===== src/rtl/cache_sa_wb.sv =====
// Set-associative write-back / write-allocate cache with LRU replacement and a miss FSM.
// Optional hit/miss counters are compiled in when CACHE_STATS_EN is defined.
module cache_sa_wb #(
  parameter int ADDR_W      = 10,
  parameter int BLOCK_BYTES = 16,
  parameter int NUM_SETS    = 4,
  parameter int WAYS        = 2
) (
  input  logic                     clk,
  input  logic                     rst,
  input  logic                     cpu_req_valid,
  output logic                     cpu_req_ready,
  input  logic                     cpu_req_we,
  input  logic [ADDR_W-1:0]        cpu_req_addr,
  input  logic [7:0]               cpu_req_wdata,
  output logic                     cpu_resp_valid,
  output logic [7:0]               cpu_resp_rdata,
  output logic                     cpu_resp_hit,
  output logic                     mem_req_valid,
  input  logic                     mem_req_ready,
  output logic                     mem_req_we,
  output logic [ADDR_W-1:0]        mem_req_addr,
  output logic [BLOCK_BYTES*8-1:0] mem_req_wdata,
  input  logic                     mem_resp_valid,
  input  logic [BLOCK_BYTES*8-1:0] mem_resp_rdata
`ifdef CACHE_STATS_EN
  ,
  output logic [31:0]              stat_hits,
  output logic [31:0]              stat_misses
`endif
);

  localparam int OFF_W = $clog2(BLOCK_BYTES);
  localparam int IDX_W = $clog2(NUM_SETS);
  localparam int TAG_W = ADDR_W - OFF_W - IDX_W;
  localparam int BLK_W = BLOCK_BYTES * 8;

  typedef enum logic [2:0] {
    IDLE,
    LOOKUP,
    WB_REQ,
    FILL_REQ,
    FILL_WAIT
  } state_t;

  state_t state, state_nxt;

  logic [ADDR_W-1:0]   req_addr;
  logic                req_we;
  logic [7:0]          req_wdata;
  logic                miss_flag;
  logic                victim_q;

  logic [NUM_SETS-1:0] valid_q [WAYS];
  logic [NUM_SETS-1:0] dirty_q [WAYS];
  logic [TAG_W-1:0]    tag_q   [WAYS][NUM_SETS];
  logic [BLK_W-1:0]    data_q  [WAYS][NUM_SETS];
  logic [NUM_SETS-1:0] lru_q;

  logic [OFF_W-1:0]    req_off;
  logic [IDX_W-1:0]    req_idx;
  logic [TAG_W-1:0]    req_tag;

  logic                hit;
  logic                hit_way;
  logic                victim;
  logic                victim_found;
  logic                victim_dirty;
  logic [BLK_W-1:0]    hit_block;
  logic [7:0]          hit_byte;

  assign req_off = req_addr[OFF_W-1:0];
  assign req_idx = req_addr[OFF_W +: IDX_W];
  assign req_tag = req_addr[ADDR_W-1 -: TAG_W];

  always_comb begin
    hit     = 1'b0;
    hit_way = 1'b0;
    for (int unsigned w = 0; w < WAYS; w++) begin
      if (valid_q[w][req_idx] && (tag_q[w][req_idx] == req_tag)) begin
        hit     = 1'b1;
        hit_way = 1'(w);
      end
    end
  end

  // Invalid ways are filled before anything is evicted; way 0 is preferred.
  always_comb begin
    victim       = (WAYS == 2) ? lru_q[req_idx] : 1'b0;
    victim_found = 1'b0;
    for (int unsigned w = 0; w < WAYS; w++) begin
      if (!victim_found && !valid_q[w][req_idx]) begin
        victim       = 1'(w);
        victim_found = 1'b1;
      end
    end
  end

  assign victim_dirty = valid_q[victim][req_idx] && dirty_q[victim][req_idx];
  assign hit_block    = data_q[hit_way][req_idx];
  assign hit_byte     = hit_block[{req_off, 3'b000} +: 8];

  always_ff @(posedge clk) begin
    if (rst) begin
      state <= IDLE;
    end else begin
      state <= state_nxt;
    end
  end

  always_comb begin
    state_nxt = state;
    case (state)
      IDLE:      if (cpu_req_valid) state_nxt = LOOKUP;
      LOOKUP: begin
        if (hit)               state_nxt = IDLE;
        else if (victim_dirty) state_nxt = WB_REQ;
        else                   state_nxt = FILL_REQ;
      end
      WB_REQ:    if (mem_req_ready)  state_nxt = FILL_REQ;
      FILL_REQ:  if (mem_req_ready)  state_nxt = FILL_WAIT;
      FILL_WAIT: if (mem_resp_valid) state_nxt = LOOKUP;
      default:   state_nxt = IDLE;
    endcase
  end

  // Outputs are forced low while rst is high so an aborted request is never seen as a handshake.
  always_comb begin
    cpu_req_ready  = 1'b0;
    cpu_resp_valid = 1'b0;
    cpu_resp_rdata = '0;
    cpu_resp_hit   = 1'b0;
    mem_req_valid  = 1'b0;
    mem_req_we     = 1'b0;
    mem_req_addr   = '0;
    mem_req_wdata  = '0;
    if (!rst) begin
      case (state)
        IDLE: cpu_req_ready = 1'b1;
        LOOKUP: begin
          if (hit) begin
            cpu_resp_valid = 1'b1;
            cpu_resp_hit   = !miss_flag;
            if (!req_we) cpu_resp_rdata = hit_byte;
          end
        end
        WB_REQ: begin
          mem_req_valid = 1'b1;
          mem_req_we    = 1'b1;
          mem_req_addr  = {tag_q[victim_q][req_idx], req_idx, {OFF_W{1'b0}}};
          mem_req_wdata = data_q[victim_q][req_idx];
        end
        FILL_REQ: begin
          mem_req_valid = 1'b1;
          mem_req_addr  = {req_tag, req_idx, {OFF_W{1'b0}}};
        end
        default: ;
      endcase
    end
  end

  always_ff @(posedge clk) begin
    if (rst) begin
      for (int unsigned w = 0; w < WAYS; w++) begin
        valid_q[w] <= '0;
        dirty_q[w] <= '0;
      end
      lru_q     <= '0;
      miss_flag <= 1'b0;
      victim_q  <= 1'b0;
      req_addr  <= '0;
      req_we    <= 1'b0;
      req_wdata <= '0;
`ifdef CACHE_STATS_EN
      stat_hits   <= '0;
      stat_misses <= '0;
`endif
    end else begin
      case (state)
        IDLE: begin
          if (cpu_req_valid) begin
            req_addr  <= cpu_req_addr;
            req_we    <= cpu_req_we;
            req_wdata <= cpu_req_wdata;
            miss_flag <= 1'b0;
          end
        end
        LOOKUP: begin
          if (hit) begin
            if (req_we) begin
              data_q[hit_way][req_idx][{req_off, 3'b000} +: 8] <= req_wdata;
              dirty_q[hit_way][req_idx] <= 1'b1;
            end
            if (WAYS == 2) lru_q[req_idx] <= ~hit_way;
`ifdef CACHE_STATS_EN
            if (!miss_flag) stat_hits <= stat_hits + 32'd1;
`endif
          end else begin
            miss_flag <= 1'b1;
            victim_q  <= victim;
`ifdef CACHE_STATS_EN
            if (!miss_flag) stat_misses <= stat_misses + 32'd1;
`endif
          end
        end
        FILL_WAIT: begin
          if (mem_resp_valid) begin
            data_q[victim_q][req_idx]  <= mem_resp_rdata;
            tag_q[victim_q][req_idx]   <= req_tag;
            valid_q[victim_q][req_idx] <= 1'b1;
            dirty_q[victim_q][req_idx] <= 1'b0;
          end
        end
        default: ;
      endcase
    end
  end

endmodule


===== config.mk =====
export PLATFORM = asap7
export DESIGN_NAME = cache_sa_wb
export DESIGN_NICKNAME = d
export VERILOG_FILES = /design/src/rtl/cache_sa_wb.sv
export SDC_FILE = /design/constraint.sdc
export NUM_CORES = 2
export LEC_CHECK = 0
export ABC_AREA = 1
export BUFFER_PORTS_ARGS = -buffer_cell BUFx2_ASAP7_75t_R
export CORE_MARGIN = 1.2
export CORE_UTILIZATION = 55
export CORNER = BC
export DETAILED_ROUTE_END_ITERATION = 10
export GPL_ROUTABILITY_DRIVEN = 1
export PLACE_DENSITY = 0.77
export SYNTH_ARGS = -nofsm -noshare
export SYNTH_HDL_FRONTEND = slang
export SYNTH_SLANG_ARGS = --single-unit

===== constraint.sdc =====
# times in ps, capacitances in fF
create_clock -name clk -period 530 [get_ports clk]
set_input_delay 26.5 -clock clk [delete_from_list [all_inputs] [get_ports clk]]
set_output_delay 26.5 -clock clk [all_outputs]
set_load 5 [all_outputs]

==> out/qor.yml <==
run_status:
  status: "finished, final reports clean"
logic_synthesis:
  yosysTopAreaCell: "DFFHQNx1"
  synthDistinctLibCells: 39
  synthTopCellsByArea: "DFFHQNx1 (30%), AO21x1 (16%), NAND3x1 (15%)"
  syn_inst: 8768
  yosys_warnings: 1
  syn-cell-area_um2: 1078
  ys_seq_area_share_pct: 29.79
  ys_seq_elements: 1101
  synth_comb_area_leader: "simple AND/OR/NAND/NOR gates"
  synth-simple-area-share_pct: 31.17
  synthXorXnorAreaFrac_pct: 0.08930
  synthAdderAreaFrac_pct: 0
  synth_top_area_share_pct: 29.79
  avgSynthCellArea_um2: 0.1229
  synth_compound_gate_area_share_pct: 30.24
clocking:
  cts_buffers: 58
  path_clk_slew_ps: 16
  cts_max_level: 2
  cts_tree: "built"
  clockBufferDepth: 3
  clock_sinks: 1101
  clockRootBuffer: "BUFx16f"
  clock_latency_ps: 86
route:
  drt_iter0_drc: 2228
  totalWireLength_um: 29120
  remaining_drc_errors: 0
  vias: 81171
  post_drt_wl_per_cell_um: 3.199
  antenna_left: 0
  viasPerCell: 8.917
  first_pass_iters: 7
critical_path:
  cp.required_ps: 503
  worstSetupPathType: "reg2out"
  cp_max_fo: 20
  crit_path_end_kind: "output port"
  cp-start-kind: "flop"
  arrival_ps: 492
sta:
  setup_viol: 0
  timing.final.max_slew_violations: 0
  hold_viol: 0
  worst_pin_slew_ps: 253.4
  finalCriticalPeriod_ps: 518.7
  max_slew_margin_pct: 20.82
  fin_crit_sh_pct: 97.87
  rsz0062_at_grt: "true"
  fmax_ghz: 1.928
  final.setup.tns_ps: 0
  finClkSkew_ps: 15.16
placed_design:
  routabilityCongestion: 0.5999
  dp.cells: 8789
  port_buffers: 298
  place_hpwl_um: 19160
floorplan:
  die_h_um: 46.66
  dieArea_um2: 2177
  initial_core_util_pct: 55.43
  fp.dieW_um: 46.66
  rows: 163
  io_pins: 303
  coreArea_um2: 1944
power:
  power_density_nw_per_um2: 13050
  p_leak_uw: 0.7608
  ir_drop_mv: 7.427
flow_run:
  maxCapViolCount: 0
final_layout:
  area_growth_pct: 4.443
  most-common-layout-cells: "AO21x1 (1,980), NAND2x1 (1,272), DFFHQNx1 (1,099)"
  fillers: 9416
  drive_gt1_share_pct: 15.09
  final_common_cell: "AO21x1"
  antenna_cells: 0
  final_cells: 9103
  nets: 8798
grt:
  grt_max_degree: 145
  grt.overflow.total: 0
  grt_usage_pct: 15.30
  grt_pass1_wl_um: 41820
  grt_pass1_vias: 70471
hold_path:
  hp-class: "in2reg"
timing repair:
action                                  CTS  global route
resized for setup                        16            73
cloned                                    0            11
endpoints found under the setup margin    8             8
endpoints found under the hold margin   237             0
hold buffers                            158             0
setup buffers                             2            34
pin swaps                                 1            23
stage by stage:
stage	utilization (%)	setup WS, ps	hold slack [ps]	power (µW)	cell area (µm²)
after detailed placement	55.06	76.46	42.30	11470	1070
after global routing	57.90	-3.646	5.957	14980	1125
after global placement	55.06	81.03	41.51	11390	1070
after CTS	57.48	2.408	0.01411	14490	1117
final	57.90	11.30	10.68	14690	1125
after floorplan	-	157.7	36.12	10440	1078
registers in the layout (all words and copies together), names as in the netlist, named ones only:
| name | cells |
|---|---|
| miss_flag | 1 |
| victim_q | 1 |
| dirty_q | 8 |
| data_q | 1024 |
| valid_q | 8 |
| req_addr | 10 |
| lru_q | 4 |
| req_we | 1 |
| tag_q | 32 |
| req_wdata | 8 |
| state | 3 |
worst max-delay path, cell delays in order (launching register included):
cell and delay (ps):
DFFHQNx1 44, BUFx4f 23, BUFx3 17, NAND2x1 10, AOI21x1 12, NOR2x1 17
NOR2x1 12, AOI21x1 19, NAND3x2 19, BUFx6f 23, BUFx12f 26, AO21x1 21
AOI21x1 11, NOR2x1 11, AOI21x1 12, NOR2x1 21, AOI21x1 12, NOR2x1 23
NOR2x1 19, BUFx2 24
report_power, final:
part | internal, µW | total, µW | switching (µW)
registers | 4240 | 4760 | 521
logic | 2890 | 6850 | 3960
clock network | 1880 | 3080 | 1200
final timing paths:
| check | startpoint | end | slack, ps | cells past startpoint |
|---|---|---|---|---|
| worst max-delay path | req_addr[4]$_SDFFE_PP0P_ | cpu_resp_rdata[1] | 11 | 19 |
| worst max register to register | req_addr[4]$_SDFFE_PP0P_ | data_q[0][78]$_DFFE_PP_ | 68 | 17 |
| worst min-delay path | mem_resp_rdata[115] | data_q[1][371]$_DFFE_PP_ | 11 | 4 |
| worst min register to register | data_q[0][466]$_DFFE_PP_ | data_q[0][466]$_DFFE_PP_ | 43 | 2 |
cell families (layout without fill, tap and decap cells):
family | Yosys count | count (layout)
buf+inv | 1424 | 1348
other cells | 1 | 4
flops | 1101 | 1101
simple gates | 2984 | 2984
compound gates | 3252 | 3252
xor+xnor | 6 | 6
layer usage:
metal	wire [µm]	GRT usage, %	vias to the layer above
M1	-	-	29700
M2	9071	34.66	44128
M3	14490	32.10	6637
M4	4397	3.824	698
M5	1150	3.663	8
M6	5	0	0
M7	0	0	-
cell usage after synthesis, drive strengths merged:
cell    count
AND3      212
NAND3    1018
BUF       983
OR4         5
AND2      129
AOI22      53
AO221      34
OA211      35
NOR2      331
AOI211     12
TIELO       1
AOI21     463
OA221       4
NAND2    1275
XOR2        6
AO22       10
DFFHQN   1101
OA22       30
OA21      164
INV       441
OAI21     276
OAI22      67
AO21     1981
OR2        11
NOR3        3
AOI221      1
AO32      122
area by class of cell:
class	count	area (µm²)	area share (%)
clock buffers	96	33.13	2.943
clock inverters	13	1.575	0.1399
inverters	441	19.97	1.775
multi-input cells	6242	663.3	58.94
flip-flops and latches	1101	321.1	28.53
well taps	408	11.90	1.057
tie cells	4	0.1750	0.01555
repair buffers	798	74.30	6.602
(Power assumes the default switching activity.)
